File: src/rtl/ad_capture_pack.sv
// Trigger-started A/D capture engine: delay, decimate or peak-hold,
// then pack PACK results per output word with valid/last/done strobes.
//
// Ports:
//   i_ad_clk      sample clock (only clock)
//   i_rst         async active-high reset
//   i_st          start strobe, rising edge triggers a capture
//   i_abort       synchronous abort of the capture in progress
//   i_ad_data     unsigned A/D sample
//   i_recv_count  result samples per capture
//   i_delay       clocks skipped after the trigger
//   i_dec         decimation ratio (0 and 1 mean none)
//   i_mode        0 = first sample of window, 1 = window max
//   o_data        packed word, earliest result in the low lane
//   o_valid       one-cycle word strobe
//   o_last        final word of the capture
//   o_working     capture in progress
//   o_done        one-cycle normal-completion pulse
module ad_capture_pack #(
    parameter int DSIZE  = 8,
    parameter int PACK   = 2,
    parameter int CWIDTH = 16,
    parameter int DECW   = 4
) (
    input  logic                  i_ad_clk,
    input  logic                  i_rst,
    input  logic                  i_st,
    input  logic                  i_abort,
    input  logic [DSIZE-1:0]      i_ad_data,
    input  logic [CWIDTH-1:0]     i_recv_count,
    input  logic [CWIDTH-1:0]     i_delay,
    input  logic [DECW-1:0]       i_dec,
    input  logic                  i_mode,
    output logic [DSIZE*PACK-1:0] o_data,
    output logic                  o_valid,
    output logic                  o_last,
    output logic                  o_working,
    output logic                  o_done
);

    localparam int LW = (PACK > 1) ? $clog2(PACK) : 1;

    typedef enum logic [1:0] {
        S_IDLE,
        S_DELAY,
        S_CAPT,
        S_FLUSH
    } state_t;

    state_t                r_state;
    logic                  r_st_d;
    logic [CWIDTH-1:0]     r_recv;
    logic [CWIDTH-1:0]     r_dcnt;
    logic [CWIDTH-1:0]     r_rcnt;
    logic [DECW-1:0]       r_dmax;
    logic                  r_mode;
    logic [DECW-1:0]       r_wcnt;
    logic [DSIZE-1:0]      r_first;
    logic [DSIZE-1:0]      r_max;
    logic [LW-1:0]         r_lane;
    logic [DSIZE*PACK-1:0] r_pack;

    logic                  w_trig;
    logic                  w_wfirst;
    logic                  w_wend;
    logic                  w_lfull;
    logic                  w_rlast;
    logic [CWIDTH-1:0]     w_rnext;
    logic [DSIZE-1:0]      w_max;
    logic [DSIZE-1:0]      w_res;
    logic [DSIZE*PACK-1:0] w_word;

    assign w_trig   = i_st & ~r_st_d;
    assign w_wfirst = (r_wcnt == '0);
    assign w_wend   = (r_wcnt == r_dmax);
    assign w_lfull  = (r_lane == LW'(PACK - 1));
    assign w_rnext  = r_rcnt + CWIDTH'(1);
    assign w_rlast  = (w_rnext == r_recv);

    // The first sample of a window restarts the running max.
    assign w_max = w_wfirst ? i_ad_data :
                   ((i_ad_data > r_max) ? i_ad_data : r_max);
    assign w_res = r_mode ? w_max :
                   (w_wfirst ? i_ad_data : r_first);

    // Lane 0 opens a fresh word so a flushed partial word has zero upper lanes.
    always_comb begin
        w_word = r_pack;
        if (r_lane == '0) begin
            w_word = '0;
        end
        w_word[int'(r_lane)*DSIZE +: DSIZE] = w_res;
    end

    always_ff @(posedge i_ad_clk or posedge i_rst) begin
        if (i_rst) begin
            r_state   <= S_IDLE;
            r_st_d    <= 1'b1;
            r_recv    <= '0;
            r_dcnt    <= '0;
            r_rcnt    <= '0;
            r_dmax    <= '0;
            r_mode    <= 1'b0;
            r_wcnt    <= '0;
            r_first   <= '0;
            r_max     <= '0;
            r_lane    <= '0;
            r_pack    <= '0;
            o_data    <= '0;
            o_valid   <= 1'b0;
            o_last    <= 1'b0;
            o_working <= 1'b0;
            o_done    <= 1'b0;
        end else begin
            r_st_d  <= i_st;
            o_valid <= 1'b0;
            o_last  <= 1'b0;
            o_done  <= 1'b0;
            if (r_state != S_IDLE && i_abort) begin
                r_state   <= S_IDLE;
                o_working <= 1'b0;
            end else begin
                unique case (r_state)
                    S_IDLE: begin
                        if (w_trig && !i_abort) begin
                            r_recv <= i_recv_count;
                            r_dcnt <= i_delay;
                            r_mode <= i_mode;
                            r_dmax <= (i_dec <= DECW'(1)) ? '0 :
                                      i_dec - DECW'(1);
                            r_rcnt <= '0;
                            r_wcnt <= '0;
                            r_lane <= '0;
                            if (i_recv_count == '0) begin
                                o_done <= 1'b1;
                            end else if (i_delay != '0) begin
                                r_state   <= S_DELAY;
                                o_working <= 1'b1;
                            end else begin
                                r_state   <= S_CAPT;
                                o_working <= 1'b1;
                            end
                        end
                    end
                    S_DELAY: begin
                        r_dcnt <= r_dcnt - CWIDTH'(1);
                        if (r_dcnt == CWIDTH'(1)) begin
                            r_state <= S_CAPT;
                        end
                    end
                    S_CAPT: begin
                        r_max <= w_max;
                        if (w_wfirst) begin
                            r_first <= i_ad_data;
                        end
                        if (w_wend) begin
                            r_wcnt <= '0;
                            r_pack <= w_word;
                            r_rcnt <= w_rnext;
                            r_lane <= w_lfull ? '0 : r_lane + LW'(1);
                            if (w_lfull) begin
                                o_data  <= w_word;
                                o_valid <= 1'b1;
                            end
                            if (w_rlast) begin
                                if (w_lfull) begin
                                    o_last    <= 1'b1;
                                    o_done    <= 1'b1;
                                    o_working <= 1'b0;
                                    r_state   <= S_IDLE;
                                end else begin
                                    r_state <= S_FLUSH;
                                end
                            end
                        end else begin
                            r_wcnt <= r_wcnt + DECW'(1);
                        end
                    end
                    S_FLUSH: begin
                        o_data    <= r_pack;
                        o_valid   <= 1'b1;
                        o_last    <= 1'b1;
                        o_done    <= 1'b1;
                        o_working <= 1'b0;
                        r_state   <= S_IDLE;
                    end
                    default: begin
                        r_state <= S_IDLE;
                    end
                endcase
            end
        end
    end

endmodule

File: config.mk
export PLATFORM = ihp-sg13g2
export DESIGN_NAME = ad_capture_pack
export DESIGN_NICKNAME = d
export VERILOG_FILES = /design/src/rtl/ad_capture_pack.sv
export SDC_FILE = /design/constraint.sdc
export NUM_CORES = 1
export LEC_CHECK = 0
export BUFFER_PORTS_ARGS = -buffer_cell sg13g2_buf_2
export CAP_MARGIN = 5
export CORE_MARGIN = 20
export CORE_UTILIZATION = 40
export DETAILED_ROUTE_END_ITERATION = 6
export MAX_ROUTING_LAYER = Metal4
export SETUP_SLACK_MARGIN = 0.2
export SLEW_MARGIN = 20
export SYNTH_ARGS = -nofsm -noshare
export SYNTH_HDL_FRONTEND = slang
export SYNTH_SLANG_ARGS = --single-unit
File: constraint.sdc
create_clock -name i_ad_clk -period 3.25 [get_ports i_ad_clk]
set_input_delay 0.65 -clock i_ad_clk [delete_from_list [all_inputs] [get_ports i_ad_clk]]
set_output_delay 0.65 -clock i_ad_clk [all_outputs]
set_load 0.03 [all_outputs]
==> results by group, run 1 <==
Run status
  • Status: complete, but fails checks
  • Failing checks: fanout limit

Floorplan
  • Std-Cell Core Area: 28180 um2
  • Die H: 209.8 um
  • Initial core utilization: 0.4092
  • Die span in x: between 200 and 250 um
  • Tapcell Cnt: 0
  • Row count: 44
  • Die ar.: 44010 um2
  • Top Ports: 69

Route
  • Post-Route WL: 21.78 mm
  • Via count: 5530
  • Routed Antenna Nets: 0
  • Vias per Instance: 6.334
  • Drc violations: 0
  • Average wire per standard cell: 24.95 um
  • Initial drt markers: 246
  • Detailed Routing Iterations Pass 1: 5

Logic synthesis
  • Ys flop type: dfrbpq_1
  • Simple-gate share of the synthesized area: 0.2187
  • Largest family of logic cells by synthesized area: simple AND/OR/NAND/NOR gates
  • Mapped cell area: 11530 um2
  • Xor/xnor share of the synthesized area: 0.03147
  • Mux cell area share after synthesis: 0.05822
  • Register area share after synthesis: 0.4801
  • Yosys warns: 1
  • #FFs+latches synth: 113
  • Post-synthesis compound-gate area fraction: 0.1450
  • Net Count, Synth: 781
  • Average size of a mapped cell: 15.75 um2
  • Yosys cell types: 35
  • Cells after synthesis: 732

CTS
  • Post-CTS Hold Buffers: 0
  • Clk slew on worst S/H paths: about 0.02 ns
  • CTS tree: done
  • Worst skew pair latency: 0.37 ns
  • Total clock sinks: between 100 and 150
  • Post-CTS Setup Inserts: 0
  • Cts bufs inserted: 49
  • CTS Root Buffer Type: buf_8
  • Number of H-tree levels: 5
  • Post_cts resized: 0
  • CTS max path bufs: 3

Timing
  • Worst Skew: 0.005489 ns
  • Fin crit share: 0.6209
  • Unrepaired setup endpoints after global routing: no
  • Worst-margin pin slew: 0.6344 ns
  • Rel. slew slack: 0.7470
  • Slew Limit Fails: 0
  • Tmin final: around 2.0 ns
  • Total negative slack: 0 ns
  • Final setup viols: 0
  • Max-fanout violation count: 1
  • Highest clock rate: 495.6 MHz
  • Hold Vio Cnt, Final: 0
  • Hold slack final: 0.2799 ns

Power and ir drop
  • Sw power: roughly 1600 uW
  • Pint: ~4700 uW
  • Pwr dens: roughly 460 nW/um2
  • Seq pwr share: 0.448
  • Leakage power: roughly 0.99 uW
  • Clk network pwr share: 0.325
  • Sw frac: 0.2582
  • Power share of the combinational group: 0.227
  • Peak VDD IR: a little under 9 mV

GRT
  • All-Layer GR Usage: 0.09355
  • Metal2 usage: 0.1674
  • Most Crowded Layer GR: Metal2
  • Vias in the first global route: 5649
  • GRT Metal4 Usage: 0
  • Grt ovf: 0
  • Initial antenna violation count: 0
  • Largest net degree at the start of global routing: 17
  • First-pass GRT wire length: ~35 mm
  • Global-route track usage on Metal3: 0.1087

Setup path
  • Max incr delay on CP: 0.27 ns
  • Worst path slowest cell: nand4_1
  • Worst Path Max Fanout: 7
  • Worst reg2reg startpoint: r_rcnt[1]
  • Cell breakdown of the critical path: buf_1, nand4_1, buf_1, or4_1, or4_1, nand3_1, o21ai_1, nor4_2, nand2_2, a21oi_1
  • Worst setup SP type: flip-flop
  • Crit path buf inv count: 2
  • Delay-heaviest family, CP: simple AND/OR/NAND/NOR gates
  • CP required: between 3 and 4 ns
  • Crit path DAT: 2.23 ns
  • Crit path kind: flip-flop to flip-flop
  • Beginning of the critical path: r_rcnt[1]
  • Setup crit end kind: flip-flop

Flow run
  • Max cap viols: 0

Worst hold path
  • Worst hold start: r_pack[15]
  • Worst hold path class: flip-flop to flip-flop

Layout
  • Share of layout cells above drive strength 1: 0.1489
  • Final net count: 909
  • ANT cells: 0
  • Area Overhead vs Synth: 18.80%

Placed design
  • Gp weighted congestion: 0.6328
  • DP HPWL: 16.67 mm
  • IO buf count: 68
-- state kept, by name, summed over array words and instances, names as in the netlist --
| signal | flops |
|---|---|
| o_done | 1 |
| o_data | 16 |
| o_valid | 1 |
| r_dmax | 4 |
| r_st_d | 1 |
| r_pack | 16 |
| r_recv | 16 |
| o_working | 1 |
| r_mode | 1 |
| r_state | 2 |
| r_rcnt | 16 |
| o_last | 1 |
| r_first | 8 |
| r_wcnt | 4 |
| r_dcnt | 16 |
| r_max | 8 |
| r_lane | 1 |
-- power by group through the flow --
stage / combinational [uW] / sequential, uW / clock (uW)
2_1_floorplan: 1040 / 2840 / 0
3_3_place_gp: 1400 / 2830 / 0
3_5_place_dp: 1430 / 2840 / 0
4_1_cts: 1430 / 2830 / 2060
5_1_grt: 1590 / 2870 / 2150
6_report: 1430 / 2820 / 2040
-- cell usage after synthesis, types with 10 or more instances --
| master | n | share of area |
|---|---|---|
| nor2b_1 | 13 | 0.010 |
| xnor2_1 | 15 | 0.019 |
| and2_1 | 12 | 0.0094 |
| nor2_1 | 39 | 0.025 |
| nand2b_1 | 15 | 0.012 |
| o21ai_1 | 95 | 0.075 |
| a22oi_1 | 20 | 0.019 |
| inv_1 | 53 | 0.025 |
| nand4_1 | 16 | 0.015 |
| nand3_1 | 34 | 0.027 |
| nand2_1 | 77 | 0.048 |
| xor2_1 | 10 | 0.013 |
| buf_1 | 33 | 0.021 |
| nor4_1 | 15 | 0.014 |
| nand3b_1 | 13 | 0.014 |
| buf_2 | 12 | 0.0094 |
| a21oi_1 | 52 | 0.041 |
| nor3_1 | 18 | 0.014 |
| dfrbpq_1 | 113 | 0.48 |
| mux2_1 | 37 | 0.058 |
-- logic make-up (layout without fill, tap and decap cells) --
kind of cell,after synthesis,after routing
buf+inv,105,246
mux,37,37
flops,113,113
compound gates,176,176
xor+xnor,25,25
simple gates,276,276
-- layout by cell type (no fill, tap or decap), types with 16 or more instances in the layout --
cell type / count
nand2_1: 77
buf_16: 16
nand4_1: 16
buf_2: 69
mux2_1: 37
a21oi_1: 52
a22oi_1: 20
dfrbpq_1: 113
nor2_1: 39
nand3_1: 34
o21ai_1: 95
buf_8: 33
inv_1: 68
nor3_1: 18
buf_1: 59
-- per-layer routing --
layer	wire, um	vias to the layer above
Metal2	11320	2521
Metal5	0	-
Metal4	675	0
Metal3	9785	113
Metal1	-	2896
-- per-stage QoR --
| step | setup slack, ns | cell area (um2) | instances | util | total power, uW |
|---|---|---|---|---|---|
| 3_3_place_gp | 0.9988 | 12110 | 809 | 0.4299 | 4239 |
| 2_1_floorplan | 0.4535 | 11530 | 732 | - | 3880 |
| 6_report | 1.232 | 13700 | 873 | 0.4862 | 6293 |
| 4_1_cts | 1.194 | 13700 | 873 | 0.4862 | 6328 |
| 3_5_place_dp | 0.9510 | 12110 | 809 | 0.4299 | 4267 |
| 5_1_grt | 1.030 | 13700 | 873 | 0.4862 | 6616 |
-- cell type report --
cell class / instances / area (um2)
Clock inverter: 15 / 81.65
Clock buffer: 49 / 1504
Timing Repair Buffer: 128 / 1054
Fill cell: 1636 / 14480
Inverter: 54 / 295.7
Sequential cell: 113 / 5536
Multi-Input combinational cell: 514 / 5229
-- final timing paths --
kind / to / slack (ns) / cells after the start
min in group asynchronous: r_first[2] / 0.61 / 2
worst min register to register: r_pack[15] / 0.28 / 2
max in group asynchronous: r_rcnt[3] / 1.90 / 5
worst min-delay path: r_pack[15] / 0.28 / 2
worst max-delay path: o_last / 1.23 / 10
worst max register to register: o_last / 1.23 / 10
-- tightest hold or removal path: cells and delay by family (launching register included) --
kind	cells	cell delay, ns
flops	1	0.17
compound gates	1	0.04
simple gates	1	0.03
No activity file was read; power rests on OpenSTA's default activity.
==> inputs of run 2 (changes only) <==
clock period = 1.95 ns   (was 3.25 ns; I/O delays follow)
==> run 2 against run 1 <==
Net effect:
- the flow still finishes with violations (fanout limit)
- count of clock-buffer cells in the layout stayed put
- largest power group unchanged
- register-to-register slack worse by 0.90 ns
- maximum frequency is 24% higher
- hold slack worse by 0.14 ns
- global-route usage grew 0.30 points
- critical endpoint is now r_state[1]
- utilization is 0.54 points higher
- largest cell class unchanged
- final area grew 1.1%
==> results by group, run 2 (synthesized netlist as in run 1, its figures left out) <==
Run status
  • Status: complete, but fails checks
  • Failing checks: fanout limit

Route
  • Post-Route WL: 22.48 mm (+3.2%)
  • Drc violations: 0 (unchanged)
  • Initial drt markers: 326 (+33%)
  • Via count: 5491 (-0.71%)
  • Routed Antenna Nets: 0 (unchanged)
  • Average wire per standard cell: 25.25 um (+1.2%)
  • Detailed Routing Iterations Pass 1: 4 (-1)
  • Vias per Instance: 6.170 (-2.6%)

Floorplan
  • Std-Cell Core Area: 28180 um2 (unchanged)
  • Row count: 44 (unchanged)
  • Die ar.: 44010 um2 (unchanged)
  • Die H: 209.8 um (unchanged)
  • Die span in x: 209.8 um (unchanged)
  • Initial core utilization: 0.4092 (unchanged)
  • Tapcell Cnt: 0 (unchanged)
  • Top Ports: 69 (unchanged)

Setup path
  • Worst Path Max Fanout: 8 (+1)
  • Crit path kind: flip-flop to flip-flop
  • Worst setup SP type: flip-flop
  • R2R setup slack: 0.33 ns (-0.90 ns)
  • CP Capture Point: r_state[1]
  • CP required: 2.19 ns (-1.27 ns)
  • Setup crit end kind: flip-flop
  • Worst R2R Path Depth: 9 (-1)
  • Beginning of the critical path: r_rcnt[3]
  • Worst reg2reg startpoint: r_rcnt[3]
  • Reg2Reg Capture Point: r_state[1]
  • Crit path DAT: 1.86 ns (-0.37 ns)

Timing
  • Worst-margin pin slew: 0.3363 ns (-0.2980 ns)
  • Fin crit share: 0.8321 (+0.2112)
  • Unrepaired setup endpoints after global routing: no
  • Worst Skew: 0.008646 ns (+0.003157 ns)
  • Final setup viols: 0 (unchanged)
  • Rel. slew slack: 0.8659 (+0.1189)
  • Highest clock rate: 616.3 MHz (+24%)
  • Total negative slack: 0 ns (unchanged)
  • Slew Limit Fails: 0 (unchanged)
  • Tmin final: 1.623 ns (-0.3953 ns)
  • Hold Vio Cnt, Final: 0 (unchanged)
  • Max-fanout violation count: 1 (unchanged)

GRT
  • First-pass GRT wire length: 35.94 mm (+2.3%)
  • Largest net degree at the start of global routing: 17 (unchanged)
  • All-Layer GR Usage: 0.09650 (+0.002952)
  • Vias in the first global route: 5702 (+0.94%)
  • Initial antenna violation count: 0 (unchanged)
  • Most Crowded Layer GR: Metal2
  • Metal2 usage: 0.1783 (+0.01095)
  • GRT Metal4 Usage: 0.0007032 (+0.0007032)
  • Global-route track usage on Metal3: 0.1072 (-0.001467)
  • Grt ovf: 0 (unchanged)

CTS
  • Clk slew on worst S/H paths: 0.02 ns (about the same)
  • Worst skew pair latency: 0.37 ns (about the same)
  • CTS max path bufs: 3 (unchanged)
  • Post-CTS Hold Buffers: 0 (unchanged)
  • Cts bufs inserted: 49 (unchanged)
  • CTS Root Buffer Type: buf_8
  • Number of H-tree levels: 5 (unchanged)
  • Total clock sinks: 113 (unchanged)
  • CTS tree: done

Layout
  • Final net count: 926 (+1.9%)
  • ANT cells: 0 (unchanged)
  • Post-route design area: 13850 um2 (+1.1%)
  • Area Overhead vs Synth: 20.12%
  • Commonest non-fill, non-tap cell in the layout: dfrbpq_1
  • Most frequent cells in the layout: dfrbpq_1 (112), o21ai_1 (95), nand2_1 (76)
  • Share of layout cells above drive strength 1: 0.1562 (+0.007268)
  • Final Core Density: 0.4916 (+0.005408)

Power and ir drop
  • Pwr dens: 759.8 nW/um2 (+65%)
  • Leakage power: 0.9797 uW (-1.2%)
  • Final Power: 10520 uW (+67%)
  • Peak VDD IR: 12.09 mV (+37%)

Flow run
  • Max cap viols: 0 (unchanged)

Placed design
  • IO buf count: 68 (unchanged)
  • Gp weighted congestion: 0.6354 (+0.41%)
  • DP HPWL: 16.93 mm (+1.6%)
  • DP Area: 12190 um2 (+0.60%)

Worst hold path
  • Worst hold path class: input pin to flip-flop
==> run 2: how the worst min path moves through the flow <==
stage	start	end	slack [ns]	cells past startpoint
2_1_floorplan	r_dcnt[14]	r_dcnt[14]	0.26	2
6_report	i_st	r_st_d	0.14	2
3_3_place_gp	r_pack[6]	r_pack[6]	0.27	2
5_1_grt	i_st	r_st_d	0.12	2
3_5_place_dp	r_pack[6]	r_pack[6]	0.28	2
4_1_cts	i_st	r_st_d	0.13	2
==> run 2: final cells by class <==
cell class                 instances  area (um2)
timing repair buffer             145        1199
fill                            1648       14330
multi-input combinational        514        5233
inverter                          54       297.6
clock inverter                    15       81.65
clock buffer                      49        1504
sequential                       113        5538
==> run 2: critical path: stages (launching register included) <==
cell      delay (ns)
dfrbpq_1        0.21
nand4_1         0.19
buf_4           0.15
or4_1           0.24
or4_1           0.17
nand3_1         0.05
o21ai_1         0.06
nor4_2          0.23
buf_1           0.14
o21ai_1         0.06
==> run 2: metal layers <==
layer   up-vias  wire length [um]
Metal2     2463             12140
Metal5        -                 0
Metal3       93              9756
Metal4        0               581
Metal1     2935                 -
==> run 2: repair_timing <==
action	in CTS	in global routing
pin swaps	1	5
setup endpoints to repair	3	7
setup buffers	0	8
gates resized for setup	0	5
==> run 2: through the flow <==
step	setup slack, ns	cells	hold WS [ns]
final	0.3274	890	0.1431
after CTS	0.2051	882	0.1257
after floorplan	0.3620	732	0.2623
after global routing	0.1926	890	0.1201
after detailed placement	0.06740	818	0.2763
after global placement	0.1094	818	0.2706
==> run 2: power by group <==
part           internal [uW]  total (uW)  switching (uW)
registers               4300        4730             430
clock network           2450        3400             955
logic                   1040        2390            1350
total                   7790       10500            2740
==> inputs of run 3 (changes only) <==
clock period = 1.6 ns   (was 1.95 ns; I/O delays follow)
==> run 3 against run 2 <==
Net effect:
- the run still ends with fanout limit unresolved
- global-route usage is 0.20 points higher
- cell count is 8.5% higher
- count of clock-buffer cells in the layout stayed put
- worst setup slack worse by 0.27 ns
==> results by group, run 3 (synthesized netlist as in run 1, its figures left out) <==
Floorplan
  • Tapcell Cnt: 0 (unchanged)
  • Top Ports: 69 (unchanged)
  • Die ar.: 44010 um2 (unchanged)
  • Die span in x: 209.8 um (unchanged)
  • Std-Cell Core Area: 28180 um2 (unchanged)
  • Initial core utilization: 0.4092 (unchanged)
  • Die H: 209.8 um (unchanged)
  • Row count: 44 (unchanged)

Timing
  • Worst Skew: 0.008956 ns (+0.0003098 ns)
  • Rel. slew slack: 0.8533 (-0.01260)
  • Max-fanout violation count: 1 (unchanged)
  • Fin crit share: 0.9624 (+0.1303)
  • Slew Limit Fails: 0 (unchanged)
  • Final setup viols: 0 (unchanged)
  • Hold Vio Cnt, Final: 0 (unchanged)
  • Tmin final: 1.540 ns (-0.08276 ns)
  • Worst-margin pin slew: 0.3679 ns (+0.03158 ns)
  • Highest clock rate: 649.4 MHz (+5.4%)
  • Unrepaired setup endpoints after global routing: yes

Placed design
  • IO buf count: 68 (unchanged)
  • DP HPWL: 17.47 mm (+3.2%)
  • DP Area: 12710 um2 (+4.3%)
  • Gp weighted congestion: 0.6315 (-0.61%)

Layout
  • Filler Cells Inserted: 1585 (-3.8%)
  • Commonest non-fill, non-tap cell in the layout: buf_1
  • Most frequent cells in the layout: buf_1 (111), dfrbpq_1 (101), o21ai_1 (95)
  • Area Overhead vs Synth: 29.86%
  • Final Core Density: 0.5314 (+0.03985)
  • Final net count: 1002 (+8.2%)
  • ANT cells: 0 (unchanged)
  • Share of layout cells above drive strength 1: 0.2267 (+0.07053)
  • Post-route design area: 14980 um2 (+8.1%)

Power and ir drop
  • Pwr dens: 885.1 nW/um2 (+17%)
  • Leakage power: 0.9290 uW (-5.2%)
  • Peak VDD IR: 43.82 mV (+260%)

GRT
  • All-Layer GR Usage: 0.09854 (+0.002039)
  • Initial antenna violation count: 0 (unchanged)
  • Largest net degree at the start of global routing: 17 (unchanged)
  • Vias in the first global route: 6037 (+5.9%)
  • Grt ovf: 0 (unchanged)
  • First-pass GRT wire length: 37.04 mm (+3.1%)

CTS
  • CTS max path bufs: 3 (unchanged)
  • Worst skew pair latency: 0.37 ns (about the same)
  • CTS tree: done
  • CTS Root Buffer Type: buf_8
  • Total clock sinks: 113 (unchanged)
  • Clk slew on worst S/H paths: 0.02 ns (about the same)
  • Post-CTS Hold Buffers: 0 (unchanged)
  • Number of H-tree levels: 5 (unchanged)
  • Cts bufs inserted: 49 (unchanged)

Setup path
  • CP required: 1.84 ns (-0.35 ns)
  • R2R setup slack: 0.06 ns (-0.27 ns)
  • Worst setup SP type: flip-flop
  • Crit path kind: flip-flop to flip-flop
  • Reg2Reg Capture Point: o_done
  • Setup crit end kind: flip-flop
  • Crit path DAT: 1.78 ns (-0.08 ns)
  • Worst R2R Path Depth: 10 (+1)
  • Worst reg2reg startpoint: r_rcnt[4]
  • Worst Path Max Fanout: 3 (-5)

Route
  • Drc violations: 0 (unchanged)
  • Vias per Instance: 5.938 (-3.8%)
  • WL Metal3: 10.72 mm (+9.9%)
  • Top Layer Used: Metal4
  • Via count: 5736 (+4.5%)
  • Initial drt markers: 275 (-16%)
  • Average wire per standard cell: 24.20 um (-4.2%)
  • Post-Route WL: 23.38 mm (+4.0%)
  • Routed Antenna Nets: 0 (unchanged)
  • WL Metal2: 12.26 mm (+0.97%)
  • Detailed Routing Iterations Pass 1: 4 (unchanged)
  • Metal4 Wirelength: 395 um (-32%)

Worst hold path
  • Hold-critical path endpoint: r_st_d
  • Worst hold path class: input pin to flip-flop
  • Hold Crit Depth: 2 (unchanged)
  • Worst hold start: i_st

Run status
  • Status: complete, but fails checks
  • Failing checks: fanout limit

Flow run
  • Max cap viols: 0 (unchanged)
## run 3: cell count changes in the layout (fill, tap and decap cells not counted), sizes merged
| cell | change |
|---|---|
| buf | +76 |
## run 3: worst max-delay path, stage by stage (launching register included)
cell      delay [ns]
dfrbpq_1        0.19
nand4_1         0.17
buf_1           0.11
or4_1           0.23
or4_1           0.18
nand3_1         0.05
o21ai_1         0.06
nor4_2          0.16
buf_8           0.12
nand2_2         0.05
o21ai_1         0.09
## run 3: through the flow
stage / hold slack [ns] / TNS, ns / setup slack, ns / std cells / total power, uW
CTS: 0.06312 / 0 / 0.08661 / 941 / 13020
global placement: 0.2733 / 0 / 0.03013 / 870 / 8787
detailed placement: 0.2773 / -0.0008257 / -0.0008257 / 870 / 8822
global route: 0.05711 / -0.1759 / -0.07252 / 966 / 13900
finish: 0.07293 / 0 / 0.06015 / 966 / 13260
floorplan: 0.2623 / 0 / 0.1249 / 732 / 7860
## run 3: layout make-up
class	count	area (um2)	share of cell area
flip-flops and latches	113	5558	0.3711
multi-input cells	514	5405	0.3609
repair buffers	221	2123	0.1417
clock buffers	49	1504	0.1004
inverters	54	304.8	0.02035
clock inverters	15	81.65	0.005452
## run 3: worst max path at each step
| stage | startpoint | cells after the start | endpoint |
|---|---|---|---|
| 3_3_place_gp | i_ad_data[5] | 10 | o_data[14] |
| 3_5_place_dp | i_ad_data[5] | 10 | o_data[14] |
| 6_report | r_rcnt[4] | 10 | o_done |
| 2_1_floorplan | r_rcnt[6] | 9 | o_working |
| 5_1_grt | r_rcnt[2] | 10 | o_done |
| 4_1_cts | r_rcnt[1] | 11 | o_last |
## run 3: power by group
part           switching [uW]  total, uW  internal (uW)
clock network            1150       4130           2980
registers                 510       5770           5260
logic                    1780       3350           1570
total                    3440      13300           9820
## run 3: routing by layer
metal	global-route usage	up-vias
Metal5	-	-
Metal4	0	0
Metal3	0.1202	82
Metal2	0.1689	2573
Metal1	-	3081
## run 3: timing repair
item                                    in CTS  in global routing
setup buffers                                7                 25
gates resized for setup                     12                 74
endpoints found under the setup margin      17                 93
pin swaps                                   10                 47
hold endpoints to repair                     0                  0
